[config.mk]
export PLATFORM = asap7
export DESIGN_NAME = imem_load_arbiter
export DESIGN_NICKNAME = d
export VERILOG_FILES = /design/src/rtl/imem_pkg.sv /design/src/rtl/imem_starve_ctr.sv /design/src/rtl/imem_load_arbiter.sv
export SDC_FILE = /design/constraint.sdc
export NUM_CORES = 1
export LEC_CHECK = 0
export BUFFER_PORTS_ARGS = -buffer_cell BUFx3_ASAP7_75t_R
export CORE_UTILIZATION = 35
export CORNER = BC
export DETAILED_ROUTE_END_ITERATION = 6
export PLACE_DENSITY = 0.68
export SYNTH_ARGS = -nofsm -noshare
export SYNTH_HDL_FRONTEND = slang
export SYNTH_HIERARCHICAL = 1
export SYNTH_MINIMUM_KEEP_SIZE = 0
export SYNTH_SLANG_ARGS = --single-unit
export TNS_END_PERCENT = 30
[constraint.sdc]
# times in ps, capacitances in fF
create_clock -name clk -period 210 [get_ports clk]
set_clock_uncertainty 10 [all_clocks]
set_input_delay 42 -clock clk [delete_from_list [all_inputs] [get_ports clk]]
set_output_delay 42 -clock clk [all_outputs]
set_load 10 [all_outputs]
[src/rtl/imem_pkg.sv]
// Shared definitions for the instruction-memory port arbiter.
// Holds the arbiter state encoding, the default memory geometry and the
// instruction substituted for fetches that cannot return real data.
package imem_pkg;

  typedef enum logic {
    BOOT = 1'b0,
    RUN  = 1'b1
  } imem_state_e;

  localparam int          IMEM_DEPTH    = 64;
  localparam int          IMEM_AW       = 6;
  localparam int          IMEM_STARVE_W = 4;
  localparam logic [31:0] IMEM_NOP_WORD = 32'h0000_0013;

endpackage

[src/rtl/imem_starve_ctr.sv]
// Saturating loader-starvation counter.
// Counts cycles the loader was denied while it had a request pending,
// stops at LIMIT, and flags when the limit has been reached.
module imem_starve_ctr #(
  parameter int W     = 4,
  parameter int LIMIT = 4
) (
  input  logic clk,
  input  logic rst,
  input  logic i_inc,
  input  logic i_clr,
  output logic o_at_lim
);

  localparam logic [W-1:0] LIM_V = LIMIT[W-1:0];

  logic [W-1:0] r_cnt;

  // Clear wins over increment; increment stops once the limit is reached.
  always_ff @(posedge clk or posedge rst) begin
    if (rst) begin
      r_cnt <= '0;
    end else if (i_clr) begin
      r_cnt <= '0;
    end else if (i_inc && (r_cnt != LIM_V)) begin
      r_cnt <= r_cnt + 1'b1;
    end
  end

  assign o_at_lim = (r_cnt == LIM_V);

endmodule

[src/rtl/imem_load_arbiter.sv]
// Single-port instruction memory arbiter between IF-stage fetch and the
// program loader. After reset the loader owns the port until it marks its
// last boot word; afterwards fetch has priority, with a starvation counter
// that periodically forces a loader slot.
// Optional build macro IMEM_BOUNDS_CHECK_EN: fetches at or beyond the end of
// the array return a NOP and pulse fetch_fault instead of wrapping.
module imem_load_arbiter
  import imem_pkg::*;
#(
  parameter int          DEPTH      = IMEM_DEPTH,
  parameter int          AW         = IMEM_AW,
  parameter int          STARVE_LIM = 4,
  parameter logic [31:0] NOP_WORD   = IMEM_NOP_WORD
) (
  input  logic          clk,
  input  logic          rst,
  input  logic          fetch_req,
  input  logic [31:0]   fetch_pc,
  output logic          fetch_gnt,
  output logic          fetch_valid,
  output logic [31:0]   fetch_instr,
  output logic          fetch_misalign,
  output logic          stall,
  input  logic          ld_valid,
  input  logic [AW-1:0] ld_addr,
  input  logic [31:0]   ld_data,
  input  logic          ld_last,
  output logic          ld_ready,
  output logic          boot_done,
  output logic          mem_we,
  output logic [AW-1:0] mem_addr,
  output logic [31:0]   mem_wdata,
  input  logic [31:0]   mem_rdata
`ifdef IMEM_BOUNDS_CHECK_EN
  ,
  output logic          fetch_fault
`endif
);

  imem_state_e r_state;
  logic        r_boot_done;
  logic        r_fetch_valid;
  logic [31:0] r_fetch_instr;
  logic        r_fetch_misalign;
`ifdef IMEM_BOUNDS_CHECK_EN
  logic        r_fetch_fault;
`endif

  logic w_run;
  logic w_at_lim;
  logic w_force;
  logic w_fetch_gnt;
  logic w_ld_ready;
  logic w_starve_inc;
  logic w_misalign;
  logic w_oob;
  logic w_unused_pc_hi;

  // Upper PC bits only matter when bounds checking is built in.
  assign w_unused_pc_hi = ^fetch_pc[31:AW+2];

`ifdef IMEM_BOUNDS_CHECK_EN
  assign w_oob = |fetch_pc[31:AW+2];
`else
  assign w_oob = 1'b0;
`endif

  assign w_run        = (r_state == RUN);
  assign w_force      = w_run && w_at_lim && ld_valid;
  assign w_fetch_gnt  = w_run && fetch_req && !w_force;
  assign w_ld_ready   = !rst && ld_valid && (!w_run || w_force || !fetch_req);
  assign w_starve_inc = w_fetch_gnt && ld_valid;
  assign w_misalign   = (fetch_pc[1:0] != 2'b00);

  imem_starve_ctr #(
    .W     (IMEM_STARVE_W),
    .LIMIT (STARVE_LIM)
  ) u_starve_ctr (
    .clk      (clk),
    .rst      (rst),
    .i_inc    (w_starve_inc),
    .i_clr    (!w_starve_inc),
    .o_at_lim (w_at_lim)
  );

  // Arbiter state, boot completion flag and the registered fetch response.
  always_ff @(posedge clk or posedge rst) begin
    if (rst) begin
      r_state          <= BOOT;
      r_boot_done      <= 1'b0;
      r_fetch_valid    <= 1'b0;
      r_fetch_instr    <= '0;
      r_fetch_misalign <= 1'b0;
`ifdef IMEM_BOUNDS_CHECK_EN
      r_fetch_fault    <= 1'b0;
`endif
    end else begin
      case (r_state)
        BOOT: begin
          if (ld_valid && ld_last) begin
            r_state     <= RUN;
            r_boot_done <= 1'b1;
          end
        end
        RUN:     r_state <= RUN;
        default: r_state <= BOOT;
      endcase

      if (w_fetch_gnt) begin
        r_fetch_valid    <= 1'b1;
        r_fetch_misalign <= w_misalign;
        r_fetch_instr    <= (w_misalign || w_oob) ? NOP_WORD : mem_rdata;
`ifdef IMEM_BOUNDS_CHECK_EN
        r_fetch_fault    <= w_oob;
`endif
      end else begin
        r_fetch_valid    <= 1'b0;
        r_fetch_misalign <= 1'b0;
`ifdef IMEM_BOUNDS_CHECK_EN
        r_fetch_fault    <= 1'b0;
`endif
      end
    end
  end

  assign fetch_gnt      = w_fetch_gnt;
  assign stall          = fetch_req && !w_fetch_gnt;
  assign ld_ready       = w_ld_ready;
  assign boot_done      = r_boot_done;
  assign fetch_valid    = r_fetch_valid;
  assign fetch_instr    = r_fetch_instr;
  assign fetch_misalign = r_fetch_misalign;
`ifdef IMEM_BOUNDS_CHECK_EN
  assign fetch_fault    = r_fetch_fault;
`endif

  // The loader path is selected whenever fetch is not granted, so the write
  // address is already on the bus in the cycle ld_ready rises.
  assign mem_we    = w_ld_ready;
  assign mem_addr  = w_fetch_gnt ? fetch_pc[AW+1:2] : ld_addr;
  assign mem_wdata = ld_data;

endmodule

==> metrics.yaml, run 1 <==
power:
  p_leak_nw: 24.6
  power.density_nw_per_um2: 13000
  total_power_mw: 0.581
  ir_drop_uv: 3010
synth:
  synthFlopType: "DFFASRHQNx1"
  yosysSeqAreaShare_pct: 46.1
  synthArstFlopShare_pct: 100
  synth_seq_cells: 40
  yosys.cell_types.count: 26
  synth_top_cell_area_share_pct: 46.1
  syn_inst: 243
  avgSynthCellArea_um2: 0.135
  synth_top_cell_by_area: "DFFASRHQNx1"
  netlist_top_cells_area: "DFFASRHQNx1, AND5x1, AO21x2"
  ys_top_cells_by_count: "BUFx2, INVx1, DFFASRHQNx1"
  yosys_warnings: 33
  synth_area_um2: 32.9
sta:
  max_freq_mhz: 3670
  rsz0062_at_grt: "true"
  relSlewSlack_pct: 69.0
  period_needed_ps: 272
  finalSetupViolCount: 37
  hold_viol_final: 0
  tns_ps: -782
  setup_slack_ps: -62.2
  tightest_slew_ps: 99.2
  slew_violations: 0
  period_share_pct: 130
drt:
  drtIter0Drc: 57
  antenna_left: 0
  via_per_inst: 6.26
  vias: 2665
  drc: 0
  wl_m4_um: 72
  first_pass_iters: 2
  wl_m2_um: 249
  avgRoutedWirePerCell_um: 1.79
  m3_length_um: 362
  totalWireLength_um: 762
  routed.top_layer: "M6"
setup_path:
  worstPathCellList: "INVx1, AND3x1, AND2x2, NAND2x2, BUFx6f, AND4x1, AO21x2, BUFx6f"
  path_delay_family: "simple AND/OR/NAND/NOR gates"
  slowest_stage: "DFFASRHQNx1"
  cp.buffers_inverters: 3
  cpMostUsedCell: "BUFx6f"
  critPathLaunchType: "flop"
  crit_type: "reg -> out"
  critPathCaptureType: "primary output"
  cp_max_fo: 7
  arrival_ps: 220
  worst_path_largest_cell_delay_ps: 49
  cp.required_ps: 158
clock_network:
  numCtsBuffers: 5
  cts-root-buf: "BUFx2"
  clock_latency_ps: 39
  path_clk_slew_ps: 28
  tritoncts: "built"
  h-tree-depth: 2
  clockBufferDepth: 2
  cts_num_sinks: 40
cells_and_area:
  area_delta_synth_final_pct: 35.5
  layout-drive-gt1-share_pct: 49.4
  nNetsFinal: 463
  antennaDiodeCount: 0
  fill_cells: 515
placed_design:
  gp_congestion: 0.519
  io_buffers: 95
  pre_cts_ws_ps: -23.1
  dp_hpwl_um: 581
global_routing:
  grt_max_degree: 37
  first_global_vias: 2584
  grt_use_total_pct: 6.81
  grt_pass1_wl_mm: 1.21
  overflow: 0
die:
  initial_utilization_pct: 36.0
  placeableCoreArea_um2: 91.3
  io_pins: 184
  die_h_um: 11.7
  die_x_um: 11.7
  rows: 35
  dieArea_um2: 137
outcome:
  violations: "setup timing"
  outcome: "complete, but fails checks"
job:
  max-cap-violations: 0
hold_path:
  min_path_type: "in -> async"
-- final timing paths --
check	start	to	slack (ps)	cells past startpoint
max	u_starve_ctr/r_cnt[2]	mem_addr[2]	-62	8
min	rst	u_starve_ctr/r_cnt[1]	4	3
max reg2reg	u_starve_ctr/r_cnt[2]	u_starve_ctr/r_cnt[3]	-29	12
min reg2reg	fetch_instr[4]	fetch_instr[4]	31	1
max in group asynchronous	rst	fetch_instr[26]	131	4
min in group clk	mem_rdata[11]	fetch_instr[11]	14	3
-- state kept, by name, indices dropped and copies added (netlist names) --
signal and flops:
u_starve_ctr/r_cnt 4, r_state 1, boot_done 1, fetch_valid 1, fetch_misalign 1, fetch_instr 32
-- per-layer routing --
| metal | vias up | GRT usage, % |
|---|---|---|
| M7 | - | 0 |
| M6 | 0 | 0.558 |
| M5 | 24 | 3.53 |
| M4 | 103 | 2.70 |
| M3 | 160 | 13.4 |
| M2 | 1399 | 13.6 |
| M1 | 979 | - |
-- worst register-to-register path: stages, from the launching register on --
cell,delay [ps]
DFFASRHQNx1,48
INVx1,10
AND3x1,14
AND2x2,17
NAND2x2,16
NAND3x2,16
BUFx6f,18
INVx5,7
BUFx6f,12
AND2x4,16
INVx4,7
OR5x1,29
OAI21x1,7
-- through the flow --
| stage | util, % | instance area (um^2) | hold slack [ps] | std cells |
|---|---|---|---|---|
| 3_5_place_dp | 46.7 | 42.7 | 29.9 | 412 |
| 3_3_place_gp | 46.7 | 42.7 | 29.5 | 412 |
| 5_1_grt | 48.8 | 44.6 | 3.51 | 426 |
| 2_1_floorplan | - | 34.9 | 27.3 | 281 |
| 6_report | 48.8 | 44.6 | 4.11 | 426 |
| 4_1_cts | 48.6 | 44.4 | 2.15 | 423 |
-- layout by cell type, fill, tap and decap left out, drive strengths merged --
cell       count
OR5            1
BUF          124
OAI21          2
AND3           3
NAND2          2
OA31           1
TIEHI         40
NOR2           2
AO21          37
NOR3           1
NAND3          2
DFFASRHQN     40
AOI21          4
OR3            3
OR2            3
AND5          32
INV           49
AND4           7
AND2           3
-- final cells by class --
type | count | area [um^2] | area share (%)
Sequential cell | 40 | 15.2 | 34.0
Multi-Input combinational cell | 103 | 11.6 | 26.1
Timing Repair Buffer | 119 | 11.3 | 25.3
Inverter | 47 | 2.20 | 4.94
Tap cell | 70 | 2.04 | 4.58
Tie cell | 40 | 1.75 | 3.92
Clock buffer | 5 | 0.365 | 0.817
Clock inverter | 2 | 0.146 | 0.327
-- power by group --
part	leakage [nW]	switching, mW	internal [mW]
Combinational	19.9	0.138	0.0943
Clock	0.315	0.0956	0.0378
Sequential	4.30	0.00573	0.210
-- timing repair --
action	in CTS	in global routing
cloned	1	0
gates resized for setup	24	0
setup buffers	2	2
pin swaps	8	6
hold endpoints to repair	4	1
hold buffers	1	1
endpoints found under the setup margin	31	46
-- cells by family after synthesis --
logic type      share of synthesized area (%)
compound gates                           14.2
simple gates                             20.2
buf+inv                                  19.3
flops                                    46.1
other cells                             0.266
(Power assumes the default switching activity.)
==> run 2: changes to the inputs <==
--- a/config.mk
+++ b/config.mk
@@ -11,2 +11,3 @@
 export DETAILED_ROUTE_END_ITERATION = 6
+export GPL_TIMING_DRIVEN = 0
 export PLACE_DENSITY = 0.68
==> constraint.sdc (replaced) <==
# times in ps, capacitances in fF
create_clock -name clk -period 210 [get_ports clk]
set_clock_uncertainty 10 [all_clocks]
set_input_delay 21 -clock clk [delete_from_list [all_inputs] [get_ports clk]]
set_output_delay 21 -clock clk [all_outputs]
set_load 10 [all_outputs]
==> run 2 against run 1 <==
The run still ends with setup timing unresolved; maximum frequency up 3.3%; hold slack worse by 0.87 ps; sequential power about the same; register-to-register slack worse by 7 ps; routed wire length up 20%; via count up 16%; combinational power up 43%; clock power up 30%; largest cell class is now non-clock buffers; largest power group unchanged; highest routed layer is now M5.
==> metrics.yaml, run 2 (same netlist as run 1, synthesis figures left out) <==
placed_design:
  dp_hpwl_um: 706  # was 581 um
  gp_congestion: 0.516  # was 0.519
  io_buffers: 127  # was 95
  place_inst: 478  # was 412
global_routing:
  grt_use_total_pct: 8.05  # was 6.81%
  overflow: 0  # unchanged
  grt_max_degree: 38  # was 37
  grt_pass1_wl_mm: 1.43  # was 1.21 mm
  first_global_vias: 3228  # was 2,584
cells_and_area:
  final_core_util_pct: 60.2  # was 48.8%
  area_delta_synth_final_pct: 67.2  # was 35.5%
  final_common_cell: "BUFx3"  # unchanged
  seq_area_um2: 15.2  # unchanged
  nNetsFinal: 576  # was 463
  largest_register_ffs: 32  # unchanged
  mostFrequentLayoutCells: "BUFx3, BUFx2, INVx1, DFFASRHQNx1, TIEHIx1"  # was BUFx3, INVx1, DFFASRHQNx1, TIEHIx1, AO21x2
  antennaDiodeCount: 0  # unchanged
  fill_cells: 532  # was 515
  multi_input_area_um2: 11.5  # was 11.6 um^2
  layout-drive-gt1-share_pct: 61.7  # was 49.4%
  fin_cells: 540  # was 426
die:
  rows: 35  # unchanged
  initial_utilization_pct: 36.0  # unchanged
  io_pins: 184  # unchanged
  die_x_um: 11.7  # unchanged
  dieArea_um2: 137  # unchanged
  die_h_um: 11.7  # unchanged
  placeableCoreArea_um2: 91.3  # unchanged
setup_path:
  cp.required_ps: 179  # was 158 ps
  arrival_ps: 233  # was 220 ps
  worst_path_largest_cell_delay_ps: 50  # was 49 ps
  critPathCaptureType: "primary output"  # unchanged
  cp_max_fo: 6  # was 7
  cpMostUsedCell: "BUFx6f"  # unchanged
  worstPathCellList: "INVx1, AND3x1, AND2x2, NAND2x2, BUFx6f, BUFx12f, AND4x1, AO21x2, BUFx6f"  # was INVx1, AND3x1, AND2x2, NAND2x2, BUFx6f, AND4x1, AO21x2, BUFx6f
  critPathLaunchType: "flop"  # unchanged
  slowest_stage: "DFFASRHQNx1"  # unchanged
  crit_type: "reg -> out"  # unchanged
drt:
  drc: 0  # unchanged
  antenna_left: 0  # unchanged
  totalWireLength_um: 913  # was 762 um
  drtIter0Drc: 112  # was 57
  via_per_inst: 5.72  # was 6.26
  first_pass_iters: 2  # unchanged
  avgRoutedWirePerCell_um: 1.69  # was 1.79 um
  vias: 3090  # was 2,665
sta:
  rsz0062_at_grt: "true"  # unchanged
  relSlewSlack_pct: 27.9  # was 69.0%
  slew_violations: 0  # unchanged
  period_share_pct: 125  # was 130%
  hold_viol_final: 0  # unchanged
  period_needed_ps: 264  # was 272 ps
  max_freq_mhz: 3790  # was 3670 MHz
  setup_slack_ps: -53.5  # was -62.2 ps
  tightest_slew_ps: 231  # was 99.2 ps
  finalSetupViolCount: 41  # was 37
clock_network:
  numCtsBuffers: 5  # unchanged
  clockBufferDepth: 2  # unchanged
  cts-root-buf: "BUFx2"  # unchanged
  path_clk_slew_ps: 28  # about the same
  h-tree-depth: 2  # unchanged
  tritoncts: "built"  # unchanged
  cts_num_sinks: 40  # unchanged
  clock_latency_ps: 40  # was 39 ps
power:
  p_leak_nw: 33.6  # was 24.6 nW
  ir_drop_uv: 3600  # was 3010 uV
  power.density_nw_per_um2: 13100  # was 13,000 nW/um^2
  total_power_mw: 0.722  # was 0.581 mW
outcome:
  outcome: "complete, but fails checks"  # unchanged
  violations: "setup timing"  # unchanged
hold_path:
  min_path_type: "in -> reg"  # was in -> async
job:
  max-cap-violations: 0  # unchanged
==> run 2: cell types whose count changed in the layout (fill, tap and decap cells not counted), moves of 2 or more <==
cell	before	now
BUFx2	7	84
BUFx12f	1	5
BUFx8	0	2
BUFx6f	12	25
BUFx3	103	124
==> run 2: cell type report <==
type                    instances  share of cell area [%]
repair buffers                183                    31.6
flip-flops and latches         40                    27.6
multi-input cells             102                    21.0
plain buffers                  50                    7.58
inverters                      47                    3.95
well taps                      70                    3.71
tie cells                      40                    3.18
clock buffers                   7                    1.30
clock inverters                 1                   0.132
==> run 2: report_power, final <==
group / switching [mW] / internal (mW)
clock: 0.0956 / 0.0777
combinational: 0.194 / 0.139
sequential: 0.00586 / 0.210
==> run 2: metal layers <==
metal | wire length [um] | track usage (%) | vias up
M1 | - | - | 1204
M2 | 291 | 15.2 | 1549
M3 | 428 | 16.2 | 228
M4 | 98 | 3.32 | 109
M5 | 94 | 4.90 | 0
M6 | 0 | 0 | 0
M7 | 0 | 0 | -
==> run 2: path summary, 6_finish.rpt <==
path / slack [ps] / cells past startpoint / end / startpoint
setup / recovery: -54 / 9 / mem_addr[4] / u_starve_ctr/r_cnt[2]
min in group asynchronous: 12 / 6 / u_starve_ctr/r_cnt[1] / rst
max in group asynchronous: 126 / 2 / fetch_instr[7] / rst
hold reg to reg: 29 / 1 / fetch_instr[0] / fetch_instr[0]
setup reg to reg: -36 / 12 / u_starve_ctr/r_cnt[3] / u_starve_ctr/r_cnt[2]
hold / removal: 3 / 4 / u_starve_ctr/r_cnt[0] / ld_valid
==> run 2: worst max-delay path: cells and delay by family (launching register included) <==
kind                   cells  cell delay (ps)
flip-flops                 1               50
AO/OA/AOI/OAI              1               19
buffers and inverters      4               57
AND/OR/NAND/NOR            4               62
==> run 2: stage by stage <==
| stage | hold slack [ps] | cell area [um^2] | setup slack [ps] | setup TNS [ps] |
|---|---|---|---|---|
| after floorplan | 6.26 | 34.7 | -26.0 | -166 |
| after global placement | 20.3 | 47.9 | -29.3 | -349 |
| after detailed placement | 20.3 | 47.9 | -29.3 | -343 |
| after CTS | 0.287 | 53.7 | -57.2 | -667 |
| after global routing | 2.22 | 55.0 | -61.5 | -1278 |
| final | 3.24 | 55.0 | -53.5 | -1023 |
==> run 2: timing repair <==
item / 4_1_cts / 5_1_grt
setup endpoints to repair: 43 / 39
cloned: 1 / 1
hold buffers: 36 / 1
pin swaps: 16 / 12
gates resized for setup: 42 / 11
hold endpoints to repair: 36 / 4
setup buffers: 9 / 8
==> run 3: changes to the inputs <==
BUFFER_PORTS_ARGS = -buffer_cell BUFx2_ASAP7_75t_R   (was -buffer_cell BUFx3_ASAP7_75t_R)
==> run 3 against run 2 <==
The flow still finishes with violations (setup timing); hold slack lost 0.53 ps; maximum frequency grew 0.43%; sequential power is essentially flat; non-clock buffer count shrank 4; first-iteration DRC count shrank 38%; sequential share of layout area grew 1.7 points; register-to-register slack lost 2 ps; utilization shrank 3.6 points; critical path depth is the same; via count is essentially flat; critical endpoint is now mem_we; largest power group unchanged; highest routed layer unchanged.
==> metrics.yaml, run 3 (same netlist as run 1, synthesis figures left out) <==
cells_and_area:
  mostFrequentLayoutCells: "BUFx2, INVx1, DFFASRHQNx1, TIEHIx1, AO21x2"  # was BUFx3, BUFx2, INVx1, DFFASRHQNx1, TIEHIx1
  largest_register_ffs: 32  # unchanged
  antennaDiodeCount: 0  # unchanged
  final_core_util_pct: 56.7  # was 60.2%
  area_delta_synth_final_pct: 57.3  # was 67.2%
  fin_cells: 535  # was 540
  nNetsFinal: 572  # was 576
  final_common_cell: "BUFx2"  # was BUFx3
  layout-drive-gt1-share_pct: 61.3  # was 61.7%
  final_area_um2: 51.8  # was 55.0 um^2
clock_network:
  cts-root-buf: "BUFx2"  # unchanged
  path_clk_slew_ps: 27  # was 28 ps
  cts_num_sinks: 40  # unchanged
  h-tree-depth: 2  # unchanged
  clock_latency_ps: 39  # was 40 ps
  numCtsBuffers: 5  # unchanged
  tritoncts: "built"  # unchanged
  clockBufferDepth: 2  # unchanged
die:
  die_h_um: 11.7  # unchanged
  placeableCoreArea_um2: 91.3  # unchanged
  die_x_um: 11.7  # unchanged
  rows: 35  # unchanged
  io_pins: 184  # unchanged
  dieArea_um2: 137  # unchanged
  initial_utilization_pct: 36.0  # unchanged
outcome:
  outcome: "complete, but fails checks"  # unchanged
  violations: "setup timing"  # unchanged
drt:
  wl_m4_um: 101  # was 98 um
  m3_length_um: 433  # was 428 um
  drc: 0  # unchanged
  antenna_left: 0  # unchanged
  totalWireLength_um: 927  # was 913 um
  via_per_inst: 5.78  # was 5.72
  wl_m2_um: 298  # was 291 um
  vias: 3091  # was 3,090
  first_pass_iters: 2  # unchanged
  routed.top_layer: "M5"  # unchanged
  drtIter0Drc: 70  # was 112
  avgRoutedWirePerCell_um: 1.73  # was 1.69 um
setup_path:
  worst_path_largest_cell_delay_ps: 48  # was 50 ps
  cp.required_ps: 179  # about the same
  worstPathCellList: "INVx1, AND3x1, AND2x2, NAND2x2, BUFx6f, NAND3x2, AND3x2, BUFx3, BUFx6f"  # was INVx1, AND3x1, AND2x2, NAND2x2, BUFx6f, BUFx12f, AND4x1, AO21x2, BUFx6f
  cp_max_fo: 5  # was 6
  arrival_ps: 231  # was 233 ps
  r2r_cells: 12  # unchanged
  slowest_stage: "DFFASRHQNx1"  # unchanged
  critPathLaunchType: "flop"  # unchanged
  critPathCaptureType: "primary output"  # unchanged
  crit_type: "reg -> out"  # unchanged
  cpMostUsedCell: "BUFx6f"  # unchanged
sta:
  rsz0062_at_grt: "true"  # unchanged
  setup_slack_ps: -52.4  # was -53.5 ps
  slew_violations: 0  # unchanged
  finalSetupViolCount: 29  # was 41
  whs_ps: 2.71  # was 3.24 ps
  hold_viol_final: 0  # unchanged
  period_share_pct: 125  # about the same
  relSlewSlack_pct: 27.3  # was 27.9%
  tightest_slew_ps: 233  # was 231 ps
  max_freq_mhz: 3810  # was 3790 MHz
  period_needed_ps: 262  # was 264 ps
global_routing:
  grt_use_total_pct: 8.20  # was 8.05%
  overflow: 0  # unchanged
  grt_max_degree: 38  # unchanged
  first_global_vias: 3102  # was 3,228
  grt_pass1_wl_mm: 1.44  # was 1.43 mm
placed_design:
  gp_congestion: 0.517  # was 0.516
  io_buffers: 127  # unchanged
  dpl_cell_area_um2: 46.0  # was 47.9 um^2
  dp_hpwl_um: 704  # was 706 um
  place_inst: 478  # unchanged
power:
  p_leak_nw: 28.4  # was 33.6 nW
  power.density_nw_per_um2: 13200  # was 13,100 nW/um^2
  ir_drop_uv: 3650  # was 3600 uV
hold_path:
  min_path_type: "in -> async"  # was in -> reg
job:
  max-cap-violations: 0  # unchanged
[run 3: worst paths after layout]
| path | to | from | slack [ps] |
|---|---|---|---|
| hold / removal | u_starve_ctr/r_cnt[1] | rst | 3 |
| setup / recovery | mem_we | u_starve_ctr/r_cnt[2] | -52 |
| setup reg to reg | u_starve_ctr/r_cnt[3] | u_starve_ctr/r_cnt[2] | -38 |
| hold reg to reg | fetch_instr[1] | fetch_instr[1] | 30 |
| min in group clk | u_starve_ctr/r_cnt[1] | ld_valid | 3 |
| max in group asynchronous | fetch_instr[7] | rst | 124 |
[run 3: cell type report]
cell class                      instances  area (um^2)
Fill cell                             539         39.6
Sequential cell                        40         15.2
Tie cell                               40         1.75
Tap cell                               70         2.04
Buffer                                 52         4.27
Inverter                               47         2.17
Multi-Input combinational cell        102         11.4
Timing Repair Buffer                  177         14.2
Clock buffer                            7        0.671
[run 3: worst max-delay path, delay by kind of cell (launching register included)]
family	cells	cell delay [ps]
buffers and inverters	4	56
DFF	1	48
and+or+nand+nor	5	86
[run 3: repair_timing]
item                                   4_1_cts  5_1_grt
endpoints found under the hold margin       35        0
resized for setup                           32        4
setup buffers                               12        3
pin swaps                                   15        8
hold buffers                                35        0
setup endpoints to repair                   43       43
[run 3: report_power, final]
| part | switching, mW | internal (mW) |
|---|---|---|
| registers | 0.00589 | 0.210 |
| logic | 0.191 | 0.115 |
| clock network | 0.0915 | 0.0705 |
| total | 0.288 | 0.395 |
[run 3: routing by layer]
metal  GRT usage, %  vias to the layer above
M2             15.8                     1559
M3             16.7                      229
M4             3.56                      108
M1                -                     1195
M5             4.23                        0
M6                0                        0
M7                0                        -
[run 3: per-stage QoR]
step                setup slack [ps]  total power, mW  setup TNS [ps]
finish                         -52.4            0.684            -640
global route                   -62.9            0.705            -973
CTS                            -56.5            0.686            -718
detailed placement             -38.5            0.499            -462
global placement               -35.2            0.497            -412
floorplan                      -26.0            0.428            -166
